===== config.mk =====
export PLATFORM = asap7
export DESIGN_NAME = pipe_ctrl
export DESIGN_NICKNAME = d
export VERILOG_FILES = /design/src/rtl/pipe_pkg.sv /design/src/rtl/pipe_fwd.sv /design/src/rtl/pipe_ctrl.sv
export SDC_FILE = /design/constraint.sdc
export NUM_CORES = 1
export LEC_CHECK = 0
export BUFFER_PORTS_ARGS = -buffer_cell BUFx4_ASAP7_75t_R
export CAP_MARGIN = 20
export CORE_ASPECT_RATIO = 0.6
export CORE_UTILIZATION = 49
export CORNER = TC
export CTS_BUF_LIST = BUFx8_ASAP7_75t_R
export DETAILED_ROUTE_END_ITERATION = 6
export PLACE_DENSITY = 0.85
export RECOVER_POWER = 25
export SLEW_MARGIN = 20
export SYNTH_ARGS = -nofsm -noshare
export SYNTH_HDL_FRONTEND = slang
export SYNTH_SLANG_ARGS = --single-unit

===== constraint.sdc =====
# times in ps, capacitances in fF
create_clock -name clk -period 320 [get_ports clk]
set_input_delay 16 -clock clk [delete_from_list [all_inputs] [get_ports clk]]
set_output_delay 16 -clock clk [all_outputs]
set_load 2 [all_outputs]

===== src/rtl/pipe_pkg.sv =====
// rtl/pipe_pkg.sv - shared types and encodings for the pipeline hazard controller
package pipe_pkg;

    typedef enum logic {
        IDLE     = 1'b0,
        MEM_WAIT = 1'b1
    } state_t;

    localparam logic [1:0] FWD_RF = 2'b00;
    localparam logic [1:0] FWD_W  = 2'b01;
    localparam logic [1:0] FWD_M  = 2'b10;

endpackage


===== src/rtl/pipe_fwd.sv =====
// rtl/pipe_fwd.sv - operand forwarding select for one execute-stage source
module pipe_fwd
    import pipe_pkg::*;
(
    input  logic [4:0] rs_e,
    input  logic       reg_write_m,
    input  logic [4:0] rd_m,
    input  logic       reg_write_w,
    input  logic [4:0] rd_w,
    output logic [1:0] fwd
);

    // Memory stage holds the newer value, so it wins over writeback; x0 is never forwarded
    always_comb begin
        fwd = FWD_RF;
        if (reg_write_m && (rd_m != 5'd0) && (rd_m == rs_e)) begin
            fwd = FWD_M;
        end else if (reg_write_w && (rd_w != 5'd0) && (rd_w == rs_e)) begin
            fwd = FWD_W;
        end
    end

endmodule


===== src/rtl/pipe_ctrl.sv =====
// rtl/pipe_ctrl.sv - hazard unit: forwarding, load-use/branch hazards, data-memory wait with timeout
module pipe_ctrl
    import pipe_pkg::*;
#(
    parameter int MEM_TIMEOUT = 255,
    parameter int CNT_WIDTH   = 32
) (
    input  logic                 clk,
    input  logic                 rst,
    input  logic [4:0]           Rs1D,
    input  logic [4:0]           Rs2D,
    input  logic [4:0]           Rs1E,
    input  logic [4:0]           Rs2E,
    input  logic [4:0]           RdE,
    input  logic                 ResultSrcE,
    input  logic                 PCSrcE,
    input  logic                 RegWriteM,
    input  logic                 RegWriteW,
    input  logic [4:0]           RdM,
    input  logic [4:0]           RdW,
    input  logic                 MemReqM,
    input  logic                 MemReady,
    output logic                 StallF,
    output logic                 StallD,
    output logic                 StallE,
    output logic                 StallM,
    output logic                 FlushD,
    output logic                 FlushE,
    output logic                 FlushW,
    output logic [1:0]           ForwardAE,
    output logic [1:0]           ForwardBE,
    output logic [CNT_WIDTH-1:0] StallCnt,
    output logic                 MemErr
);

    localparam int WW = (MEM_TIMEOUT < 1) ? 1 : $clog2(MEM_TIMEOUT + 1);
    localparam logic [WW-1:0] TIMEOUT_V = WW'(MEM_TIMEOUT);

    state_t         state;
    state_t         state_n;
    logic [WW-1:0]  wait_cnt;
    logic           timeout_hit;
    logic           mem_stall;
    logic           lw_stall;
    logic           any_stall;
    logic [1:0]     fwd_a;
    logic [1:0]     fwd_b;

    assign timeout_hit = (state == MEM_WAIT) && (wait_cnt == TIMEOUT_V);
    assign mem_stall   = MemReqM && !MemReady && !timeout_hit;
    assign lw_stall    = ResultSrcE && (RdE != 5'd0) && ((RdE == Rs1D) || (RdE == Rs2D));
    assign any_stall   = StallF || StallD || StallE || StallM;

    pipe_fwd u_fwd_a (
        .rs_e        (Rs1E),
        .reg_write_m (RegWriteM),
        .rd_m        (RdM),
        .reg_write_w (RegWriteW),
        .rd_w        (RdW),
        .fwd         (fwd_a)
    );

    pipe_fwd u_fwd_b (
        .rs_e        (Rs2E),
        .reg_write_m (RegWriteM),
        .rd_m        (RdM),
        .reg_write_w (RegWriteW),
        .rd_w        (RdW),
        .fwd         (fwd_b)
    );

    // Forward selects read as register-file during reset so nothing stale leaks into execute
    assign ForwardAE = rst ? FWD_RF : fwd_a;
    assign ForwardBE = rst ? FWD_RF : fwd_b;

    // State register
    always_ff @(posedge clk or posedge rst) begin
        if (rst) begin
            state <= IDLE;
        end else begin
            state <= state_n;
        end
    end

    // Next state: wait out an unacknowledged access, abandon it on timeout
    always_comb begin
        state_n = state;
        case (state)
            IDLE:     if (MemReqM && !MemReady) state_n = MEM_WAIT;
            MEM_WAIT: if (MemReady || timeout_hit) state_n = IDLE;
            default:  state_n = IDLE;
        endcase
    end

    // Stall/flush outputs: memory wait freezes everything and defers load-use and branch handling
    always_comb begin
        StallF = 1'b0;
        StallD = 1'b0;
        StallE = 1'b0;
        StallM = 1'b0;
        FlushD = 1'b0;
        FlushE = 1'b0;
        FlushW = 1'b0;
        if (rst) begin
            FlushD = 1'b1;
            FlushE = 1'b1;
            FlushW = 1'b1;
        end else if (mem_stall) begin
            StallF = 1'b1;
            StallD = 1'b1;
            StallE = 1'b1;
            StallM = 1'b1;
            FlushW = 1'b1;
        end else begin
            StallF = lw_stall && !PCSrcE;
            StallD = lw_stall && !PCSrcE;
            FlushD = PCSrcE;
            FlushE = lw_stall || PCSrcE;
        end
    end

    // Wait counter restarts whenever idle so it is zero on the first MEM_WAIT cycle
    always_ff @(posedge clk or posedge rst) begin
        if (rst) begin
            wait_cnt <= '0;
        end else if (state == IDLE) begin
            wait_cnt <= '0;
        end else begin
            wait_cnt <= wait_cnt + WW'(1);
        end
    end

    // Sticky timeout flag
    always_ff @(posedge clk or posedge rst) begin
        if (rst) begin
            MemErr <= 1'b0;
        end else if (timeout_hit) begin
            MemErr <= 1'b1;
        end
    end

    // Saturating count of stalled cycles
    always_ff @(posedge clk or posedge rst) begin
        if (rst) begin
            StallCnt <= '0;
        end else if (any_stall && (StallCnt != {CNT_WIDTH{1'b1}})) begin
            StallCnt <= StallCnt + CNT_WIDTH'(1);
        end
    end

endmodule


Yosys cells after proc, flatten, opt, wreduce, memory -nomap -nowiden
Index checks and enable logic that the tools add are counted.
{"block": "word_totals", "reg_bits": 42, "input_bits": 43, "out_inout_bits": 44, "word_cells": 58}
{"block": "classes", "addsub": 2, "n_eq_ne": 8, "n_mux": 19, "n_bitwise": 1, "n_reduce_logical": 24}
{"operator": "adder 32 x 1 -> 32 bit, second input constant", "count": 1}
{"operator": "!= test 32 bit, second input constant", "count": 1}
{"operator": "equality test 5 bit", "count": 6}
{"operator": "nonzero test 5 bit", "count": 3}
{"operator": "logical AND 1 bit", "count": 13}
{"operator": "2-to-1 mux 1 bit", "count": 13}
{"operator": "adder 8 x 1 -> 8 bit, second input constant", "count": 1}
{"operator": "equality test 8 bit, second input constant", "count": 1}
{"operator": "2-to-1 mux 2 bit", "count": 4}
{"operator": "2-to-1 mux 8 bit", "count": 1}
{"operator": "logical OR 1 bit", "count": 5}
{"operator": "zero test 1 bit", "count": 3}
{"operator": "one-hot mux 1 bit (2 select lines)", "count": 1}
{"operator": "NOT 1 bit", "count": 1}

Longest topological paths before layout
Gate-level depths: netlist of the first run.
{"block": "logic_depth", "depth_word": 9, "depth_mapped": 7, "ltp_nobuf": 6}

Cells and area by module
Synthesis of the first run repeated with hierarchy kept, for this count alone.
{"block": "hier_totals", "hier_cells": 273, "hier_area_um2": 39.628}
{"mod": "pipe_ctrl", "n_inst": 1, "cells_per_inst": 231, "area_each_um2": 34.409, "seq_area_each_um2": 15.921}
{"mod": "pipe_fwd", "n_inst": 2, "cells_per_inst": 21, "area_each_um2": 2.610, "seq_area_each_um2": 0.000}

Worst setup path after synthesis of the first run
OpenSTA, ideal clock, no wires.
{"block": "synth_timing", "path_kind": "reg2reg", "from": "reg wait_cnt[0]", "to": "reg StallCnt[3]", "setup_ps": 26.5, "arrival_ps": 331.8, "required_time_ps": 293.5, "setup_slack_ps": -38.2, "path_stages_with_launch": 8, "path_buffers": 1, "synth_period_minus_slack_ps": 358.2, "cell_sequence": "DFFASRHQNx1 OR5x1 OR5x1 NAND3x1 OA21x2 BUFx3 OR5x1 XNOR2x1"}
{"block": "synth_via", "elab_chain_len": 9, "word_cells_on_any_way": 11, "cone_classes": "eq/ne (1); mux (4); reduce/logical (6)"}
{"item": "start: declaration", "line_no": "pipe_ctrl.sv:41", "text": "logic [WW-1:0] wait_cnt;"}
{"item": "start signal: assignment", "line_no": "pipe_ctrl.sv:129", "text": "wait_cnt <= wait_cnt + WW'(1);"}
{"item": "equality test 8 bit (*)", "line_no": "pipe_ctrl.sv:49", "text": "assign timeout_hit = (state == MEM_WAIT) && (wait_cnt == TIMEOUT_V);"}
{"item": "logical AND 1 bit (*)", "line_no": "pipe_ctrl.sv:49"}
{"item": "zero test 1 bit (*)", "line_no": "pipe_ctrl.sv:50", "text": "assign mem_stall = MemReqM && !MemReady && !timeout_hit;"}
{"item": "logical AND 1 bit (*)", "line_no": "pipe_ctrl.sv:50"}
{"item": "2-to-1 mux 1 bit", "line_no": "pipe_ctrl.sv:108", "text": "end else if (mem_stall) begin"}
{"item": "2-to-1 mux 1 bit", "line_no": "pipe_ctrl.sv:104", "text": "if (rst) begin"}
{"item": "logical OR 1 bit", "line_no": "pipe_ctrl.sv:52", "text": "assign any_stall = StallF || StallD || StallE || StallM;"}
{"item": "logical OR 1 bit (*)", "line_no": "pipe_ctrl.sv:52"}
{"item": "logical AND 1 bit (*)", "line_no": "pipe_ctrl.sv:146", "text": "end else if (any_stall && (StallCnt != {CNT_WIDTH{1'b1}})) begin"}
{"item": "end signal: assignment", "line_no": "pipe_ctrl.sv:147", "text": "StallCnt <= StallCnt + CNT_WIDTH'(1);"}
{"item": "end: declaration", "line_no": "pipe_ctrl.sv:32", "text": "output logic [CNT_WIDTH-1:0] StallCnt,"}
Mark *: on every way between the ends. The rest lies on a longest branch, timed or not.
A chain may end at the register's enable or synchronous reset.

Final worst setup path of the first run
{"block": "layout_timing", "from": "reg wait_cnt[0]", "to": "out StallF"}
{"block": "layout_via", "elab_chain_len": 6}
{"item": "equality test 8 bit", "line_no": "pipe_ctrl.sv:49"}
{"item": "logical AND 1 bit", "line_no": "pipe_ctrl.sv:49"}
{"item": "zero test 1 bit", "line_no": "pipe_ctrl.sv:50"}
{"item": "logical AND 1 bit", "line_no": "pipe_ctrl.sv:50"}
{"item": "2-to-1 mux 1 bit", "line_no": "pipe_ctrl.sv:108"}
{"item": "2-to-1 mux 1 bit", "line_no": "pipe_ctrl.sv:104"}
{"item": "end: declaration", "line_no": "pipe_ctrl.sv:23", "text": "output logic StallF,"}
Every way passes these cells.

==> results of run 1 <==
## critical path: cells and delay by family, from the launching register on
kind / cells / cell delay (ps)
DFF: 1 / 62
AOI/OAI and AO/OA: 1 / 30
and+or+nand+nor: 3 / 135
buffers and inverters: 3 / 47
## state kept, by name (all words and copies together), names as in the netlist
signal / flops
StallCnt: 32
wait_cnt: 8
MemErr: 1
state: 1
## metal layers
layer	vias up	part of all wire (%)	GRT usage, %
M7	-	0	0
M6	0	0	0
M5	0	7.4	3.96
M4	83	12	3.56
M3	260	45	17.3
M2	1636	36	22.3
M1	1139	-	-
## synthesized netlist by cell type
cell / instances
BUFx3_ASAP7_75t_R: 3
OA211x2_ASAP7_75t_R: 3
NAND3x1_ASAP7_75t_R: 1
OR3x2_ASAP7_75t_R: 1
NOR2x1_ASAP7_75t_R: 5
OA21x2_ASAP7_75t_R: 2
XNOR2x2_ASAP7_75t_R: 28
OR5x1_ASAP7_75t_R: 13
AND3x1_ASAP7_75t_R: 5
AND2x2_ASAP7_75t_R: 9
AND4x1_ASAP7_75t_R: 4
OAI21x1_ASAP7_75t_R: 6
OR2x2_ASAP7_75t_R: 7
AO21x1_ASAP7_75t_R: 3
INVx2_ASAP7_75t_R: 1
BUFx2_ASAP7_75t_R: 3
OR4x1_ASAP7_75t_R: 21
BUFx6f_ASAP7_75t_R: 1
OR3x1_ASAP7_75t_R: 21
NAND2x1_ASAP7_75t_R: 6
TIEHIx1_ASAP7_75t_R: 1
XNOR2x1_ASAP7_75t_R: 9
INVx1_ASAP7_75t_R: 38
XOR2x2_ASAP7_75t_R: 23
DFFASRHQNx1_ASAP7_75t_R: 42
## final cells by class
| type | instances | area (µm²) |
|---|---|---|
| sequential | 42 | 15.9 |
| clock inverter | 3 | 0.160 |
| multi-input combinational | 168 | 20.5 |
| timing repair buffer | 126 | 12.8 |
| fill | 349 | 21.5 |
| tie | 42 | 1.84 |
| tap | 50 | 1.46 |
| inverter | 39 | 1.79 |
| clock buffer | 5 | 0.875 |
## report_power, final
group / switching [µW] / internal [µW] / leakage [µW] / total (µW)
combinational: 50.7 / 70.4 / 0.0445 / 121
clock: 52.4 / 55.7 / 0.00132 / 108
sequential: 6.23 / 111 / 0.00631 / 117
total: 109 / 237 / 0.0521 / 347
## repair_timing
action,in CTS,in global routing
gates cloned,1,0
gates resized for setup,14,6
endpoints found under the setup margin,33,36
pin swaps,17,10
setup buffers,9,2
## per-stage QoR
step / TNS, ps / util [%] / instances
after CTS: -212 / 71.8 / 474
after detailed placement: -178 / 68.6 / 456
after floorplan: -844 / - / 297
after global routing: -453 / 72.0 / 475
after global placement: -67.6 / 68.6 / 456
final: -276 / 72.0 / 475
## kinds of logic after synthesis
kind of cell / Yosys count / synth area share (%)
AND/OR/NAND/NOR: 93 / 23.3
XOR/XNOR: 60 / 25.3
buffers and inverters: 46 / 6.09
flip-flops: 42 / 41.3
AO/OA/AOI/OAI: 14 / 3.93
other: 1 / 0.113
## cell usage in the layout, fill, tap and decap left out, types with 3 or more instances in the layout
master	synthesis	layout
OR4x1_ASAP7_75t_R	21	21
AND2x2_ASAP7_75t_R	9	8
TIEHIx1_ASAP7_75t_R	1	42
DFFASRHQNx1_ASAP7_75t_R	42	42
XNOR2x2_ASAP7_75t_R	28	28
BUFx3_ASAP7_75t_R	3	36
BUFx4_ASAP7_75t_R	0	79
NOR2x1_ASAP7_75t_R	5	4
BUFx8_ASAP7_75t_R	0	5
XOR2x2_ASAP7_75t_R	23	23
XNOR2x1_ASAP7_75t_R	9	9
OAI21x1_ASAP7_75t_R	6	6
BUFx6f_ASAP7_75t_R	1	8
OA211x2_ASAP7_75t_R	3	3
OR2x2_ASAP7_75t_R	7	7
AND4x1_ASAP7_75t_R	4	4
AND3x1_ASAP7_75t_R	5	5
INVx1_ASAP7_75t_R	38	39
OR3x1_ASAP7_75t_R	21	21
OR5x1_ASAP7_75t_R	13	13
NAND2x1_ASAP7_75t_R	6	6
## worst min path at each step
| stage | to | start |
|---|---|---|
| 2_1_floorplan | state$_DFF_PP0_ | MemReqM |
| 3_3_place_gp | MemErr$_DFFE_PP0P_ | MemErr$_DFFE_PP0P_ |
| 3_5_place_dp | MemErr$_DFFE_PP0P_ | MemErr$_DFFE_PP0P_ |
| 4_1_cts | state$_DFF_PP0_ | MemReqM |
| 5_1_grt | state$_DFF_PP0_ | MemReqM |
| 6_report | state$_DFF_PP0_ | MemReqM |
==> impl_results.md, run 1 <==
* Relative max-transition margin at 38.6%
* Warnings from Yosys at 1
* Initial cell density of the core at 50.1%
* Root buffer cell: BUFx8_ASAP7_75t_R
* Depth of the most critical reg-to-reg path at 8
* Type of origin of the critical path: register
* Post-synth top area share at 41.3%
* Clock insertion delay at the later pin of the skew report at 49 ps
* Hold buffers post-CTS at 0
* Number of synthesized register bits at 42
* Sequential cell area fraction in the yosys report at 41.3%
* Total power density per cell area at 6260 nW/µm²
* Bufs on Longest Clock Path at 2
* Global-route wire length before repair at 1440 µm
* Setup repair after global routing missed its margin: true
* Length of routed M4 wiring at 113 µm
* Achievable Freq at 2930 MHz
* Routed M3 length at 411 µm
* Core region area at 76.9 µm²
* Max-cap violation count at 0
* Status: finished with violations
* Cell area after synthesis at 38.6 µm²
* Largest area contributor in the netlist: DFFASRHQNx1_ASAP7_75t_R
* Floorplan row count at 25
* Largest stage delay on the critical path at 62 ps
* Violations in the final reports: negative setup slack
* Standby leakage power at 0.0521 µW
* Routed vias/inst at 6.56
* Endpoint of the worst-slack reg-to-reg timing path: StallCnt[14]$_DFFE_PP0P_
* Post-placement cell area at 52.8 µm²
* Die height at 8.87 µm
* Final max-slew violation count at 0
* Share of layout cells above drive strength 1 at 49.4%
* Overall Power at 347 µW
* Tightest hold margin at 6.53 ps
* Crit path time final at 341 ps
* Largest clock skew in the final design at 3.07 ps
* GR Util All Layers at 9.56%
* Min-Delay Path Depth at 2
* Setup Slack @ Placement at -15.4 ps
* Vias after detailed routing at 3118
* R2R setup slack at -19 ps
* Clk sinks at 42
* Part of the cycle the worst path needs at 107%
* R2R Path Start: wait_cnt[0]$_DFF_PP0_
* Average instance area after synthesis at 0.151 µm²
* Required time worst endpoint at 304 ps
* Final #Nets at 467
* Number of failing setup endpoints in the final timing report at 25
* Capturing instance or port of the critical path: StallF
* WL final at 923 µm
* Number of placed I/O pins at 87
* Hold Path Class: in -> reg
* Port bufs at 86
* Final hold violation count at 0
* Clock slew at reported path FFs at 16 ps
* Number of instances in the synthesized netlist at 256
* Final antenna-violating net count at 0
* Vias in the first global route at 2995
* Unique cell type count in the Yosys netlist at 25
* IR drop worst, VDD at 2.30 mV
* Setup WS post-layout at -20.9 ps
* Full die area at 119 µm²
* Last weighted congestion value of the routability-driven placer at 0.621
* Transition time at the pin with the least slew margin at 196 ps
* Inserted Clock Buffers at 5
* Critical Path End Type: primary output
* Crit path launch: wait_cnt[0]$_DFF_PP0_
* Number of remaining DRC errors at 0
* CP arrival at 325 ps
* CP Class: reg -> out
* Clock tree from TritonCTS: done
* Post-Layout Inst Area at 55.4 µm²
* Pin count of the biggest net entering global routing at 43
* Count of TritonRoute iterations in the first routing pass at 4
* Die W at 13.5 µm
* Grt total ovfl at 0
* List of cells traversed by the critical path: OR5x1 -> OR5x1 -> NAND3x1 -> OA21x2 -> BUFx6f -> INVx5 -> BUFx6f
* Final routed wire length divided by cell count at 1.94 µm
* Crit-path max FO at 4
* Top area cells in the synthesized netlist: DFFASRHQNx1_ASAP7_75t_R (41%), XNOR2x2_ASAP7_75t_R (12%), XOR2x2_ASAP7_75t_R (9.6%)
* Dpl hpwl at 730 µm
* Antenna diode instance count at 0
* Slowest cell on crit path: DFFASRHQNx1_ASAP7_75t_R
* Area Overhead vs Synth at 43.6%
* # H-tree levels at 2
* Iteration-0 DRC Markers at 70
* Sum of routed wire segments on M2 at 329 µm
Note: power is estimated with default switching activity, not from simulation.
==> run 2: changes to the inputs <==
--- a/config.mk
+++ b/config.mk
@@ -5,14 +5,15 @@
 export SDC_FILE = /design/constraint.sdc
 export NUM_CORES = 1
 export LEC_CHECK = 0
+export ABC_AREA = 1
 export BUFFER_PORTS_ARGS = -buffer_cell BUFx4_ASAP7_75t_R
 export CAP_MARGIN = 20
 export CORE_ASPECT_RATIO = 0.6
-export CORE_UTILIZATION = 49
+export CORE_UTILIZATION = 52
 export CORNER = TC
 export CTS_BUF_LIST = BUFx8_ASAP7_75t_R
 export DETAILED_ROUTE_END_ITERATION = 6
-export PLACE_DENSITY = 0.85
+export PLACE_DENSITY = 0.86
 export RECOVER_POWER = 25
 export SLEW_MARGIN = 20
 export SYNTH_ARGS = -nofsm -noshare
==> run 2 against run 1 <==
Net effect:
- the run now ends clean
- count of clock-buffer cells in the layout did not move
- core utilization fell by 4.3 points
- sequential power rose by 12%
- die area rose by 27%
- critical path type unchanged
==> impl_results.md, run 2 <==
* Die W at 15.3 µm
* Number of instances in the synthesized netlist at 421
* Filler Cell Count at 528
* Largest registers: StallCnt: 32 flops, wait_cnt: 8 flops
* WL final at 1100 µm
* Clk sinks at 42
* Number of failing setup endpoints in the final timing report at 0
* Max-cap violation count at 0
* Total power density per cell area at 5960 nW/µm²
* Bufs on Longest Clock Path at 2
* Global-route wire length before repair at 1790 µm
* Dpl hpwl at 888 µm
* Cell area after synthesis at 54.8 µm²
* Number of placed I/O pins at 87
* Commonest non-fill, non-tap cells in the layout: BUFx4_ASAP7_75t_R (87), NOR2x1_ASAP7_75t_R (79), INVx1_ASAP7_75t_R (46)
* Final hold violation count at 0
* Register name with the most flops: StallCnt
* Root buffer cell: BUFx8_ASAP7_75t_R
* Transition time at the pin with the least slew margin at 134 ps
* Min-Delay Path Depth at 4
* Standby leakage power at 0.0592 µW
* Proportion of total power due to net switching at 38.4%
* R2R setup slack at 12 ps
* Relative max-transition margin at 58.0%
* Crit path time final at 316 ps
* Depth of the most critical reg-to-reg path at 9
* Final core area utilization at 67.6%
* Most frequent cells after synthesis: NOR2x1_ASAP7_75t_R (80), INVx1_ASAP7_75t_R (47), DFFASRHQNx1_ASAP7_75t_R (42), NAND2x1_ASAP7_75t_R (34), AOI21x1_ASAP7_75t_R (29)
* Number of synthesized register bits at 42
* Type of origin of the critical path: register
* Full die area at 152 µm²
* Int Power at 256 µW
* Portion of total power attributed to sequential cells at 31.4%
* Iteration-0 DRC Markers at 44
* Port bufs at 86
* IR drop worst, VDD at 2.94 mV
* Hold Path Class: in -> reg
* # H-tree levels at 2
* Top-count cell post-synth: NOR2x1_ASAP7_75t_R
* NetSw at 160 µW
* Core region area at 103 µm²
* Vias after detailed routing at 4091
* CP Class: reg -> out
* Clock tree from TritonCTS: done
* Fraction of registers with async set or reset after synthesis at 100%
* Routed vias/inst at 6.49
* Worst Hold Path EP: state$_DFF_PP0_
* Antenna diode instance count at 0
* Count of TritonRoute iterations in the first routing pass at 3
* Sequential cell area fraction in the yosys report at 29.0%
* Largest area contributor in the netlist: DFFASRHQNx1_ASAP7_75t_R
* CP arrival at 300 ps
* Status: completed
* Achievable Freq at 3160 MHz
* Length of routed M4 wiring at 116 µm
* Routed M3 length at 503 µm
* Post-synth top area share at 29.0%
* Clock insertion delay at the later pin of the skew report at 50 ps
* R2R Path Start: StallCnt[1]$_DFFE_PP0P_
* Share of layout cells above drive strength 1 at 40.2%
* Most common cell after layout, fill and taps aside: BUFx4_ASAP7_75t_R
* Last weighted congestion value of the routability-driven placer at 0.569
* Combinational Power Share at 40.1%
* Summed negative setup slack over all endpoints at 0 ps
* Worst min-delay path startpoint: MemReqM
* Flip-flop count of the largest register, all copies and words added at 32
* Floorplan row count at 29
* Predominant post-synthesis flop cell: DFFASRHQNx1_ASAP7_75t_R
* Register area at 15.9 µm²
* Average instance area after synthesis at 0.130 µm²
* Pin count of the biggest net entering global routing at 46
* Top area cells in the synthesized netlist: DFFASRHQNx1_ASAP7_75t_R (29%), NOR2x1_ASAP7_75t_R (13%), XOR2x2_ASAP7_75t_R (7.3%)
* Clock network fraction of design power at 28.5%
* Number of remaining DRC errors at 0
* Area of the multi-input gates at 34.9 µm²
* Final max-slew violation count at 0
* Area Overhead vs Synth at 27.3%
* Initial cell density of the core at 53.1%
* Inserted Clock Buffers at 5
* Sum of routed wire segments on M2 at 442 µm
* Unique cell type count in the Yosys netlist at 29
* Critical Path End Type: primary output
* Grt total ovfl at 0
* Die height at 9.95 µm
* Warnings from Yosys at 1
* Largest clock skew in the final design at 3.51 ps
* Final routed wire length divided by cell count at 1.75 µm
* Required time worst endpoint at 304 ps
* Part of the cycle the worst path needs at 98.8%
* GR Util All Layers at 9.10%
* Setup repair after global routing missed its margin: true
* Crit-path max FO at 14
* Final #Nets at 614
* Clock slew at reported path FFs at 18 ps
* Endpoint of the worst-slack reg-to-reg timing path: StallCnt[1]$_DFFE_PP0P_
* Final antenna-violating net count at 0
* Vias in the first global route at 3833
## run 2: cell count changes after synthesis, moves of 13 or more
cell and change:
OR3x1_ASAP7_75t_R -13, OAI21x1_ASAP7_75t_R +17, NAND2x1_ASAP7_75t_R +28, OR4x1_ASAP7_75t_R -19, NAND3x1_ASAP7_75t_R +15, AND2x2_ASAP7_75t_R +18, NOR2x1_ASAP7_75t_R +75, AOI21x1_ASAP7_75t_R +29
## run 2: power groups by stage
stage               logic (µW)  registers [µW]  clock network [µW]
finish                     167             131                 118
global route               174             131                 123
CTS                        165             131                 119
detailed placement         162             134                   0
global placement           160             133                   0
floorplan                  111             132                   0
## run 2: timing repair
action | in CTS | in global routing
setup buffers | 5 | 10
hold buffers | 3 | 0
endpoints found under the hold margin | 1 | 0
setup endpoints to repair | 6 | 14
pin swaps | 0 | 1
resized for setup | 4 | 8
cloned | 0 | 1
## run 2: layer usage
layer	global-route usage [%]	vias to the layer above	share of wire [%]
M1	-	1563	-
M2	21.8	2208	40
M5	2.20	0	3.5
M7	0	-	0
M3	17.0	263	46
M6	0	0	0
M4	3.46	57	11
## run 2: cells by family (layout without fill, tap and decap cells)
| group | after synthesis | after routing | share of synthesized area [%] |
|---|---|---|---|
| buf+inv | 70 | 180 | 7.55 |
| compound gates | 58 | 58 | 12.4 |
| simple gates | 208 | 208 | 38.6 |
| other cells | 1 | 42 | 0.0798 |
| xor+xnor | 42 | 42 | 12.3 |
| flops | 42 | 42 | 29.0 |
## run 2: worst max path at each step
| stage | from | to | slack, ps | cells past startpoint |
|---|---|---|---|---|
| floorplan | StallCnt[20]$_DFFE_PP0P_ | StallCnt[21]$_DFFE_PP0P_ | 16 | 9 |
| global route | wait_cnt[4]$_DFF_PP0_ | StallF | -7 | 8 |
| finish | wait_cnt[4]$_DFF_PP0_ | StallF | 4 | 8 |
| global placement | StallCnt[11]$_DFFE_PP0P_ | StallCnt[2]$_DFFE_PP0P_ | 5 | 9 |
| CTS | wait_cnt[4]$_DFF_PP0_ | StallF | -3 | 8 |
| detailed placement | StallCnt[11]$_DFFE_PP0P_ | StallCnt[2]$_DFFE_PP0P_ | -3 | 9 |
## run 2: final cells by class
type,count,area share [%]
tap,58,2.42
sequential,42,22.8
clock inverter,3,0.355
tie,42,2.63
clock buffer,5,1.25
inverter,58,3.97
multi-input combinational,308,50.0
timing repair buffer,114,16.5
## run 2: stage by stage
stage | setup WS (ps) | total power (µW) | std cells | hold slack (ps) | area [µm²]
2_1_floorplan | 15.6 | 243 | 462 | 11.5 | 56.6
3_3_place_gp | 4.76 | 293 | 603 | 35.2 | 66.6
3_5_place_dp | -3.17 | 296 | 603 | 35.3 | 66.6
4_1_cts | -2.61 | 414 | 619 | 15.7 | 68.5
5_1_grt | -7.46 | 428 | 630 | 19.5 | 69.8
6_report | 3.94 | 416 | 630 | 16.8 | 69.8
## run 2: worst max-delay path, stage by stage, from the launching register on
cell and delay [ps]:
DFFASRHQNx1_ASAP7_75t_R 71, NOR2x2_ASAP7_75t_R 18, NAND2x2_ASAP7_75t_R 15, NOR3x2_ASAP7_75t_R 19, AOI21x1_ASAP7_75t_R 14, NAND2x1_ASAP7_75t_R 19, OAI21x1_ASAP7_75t_R 23, BUFx10_ASAP7_75t_R 34
BUFx4_ASAP7_75t_R 32
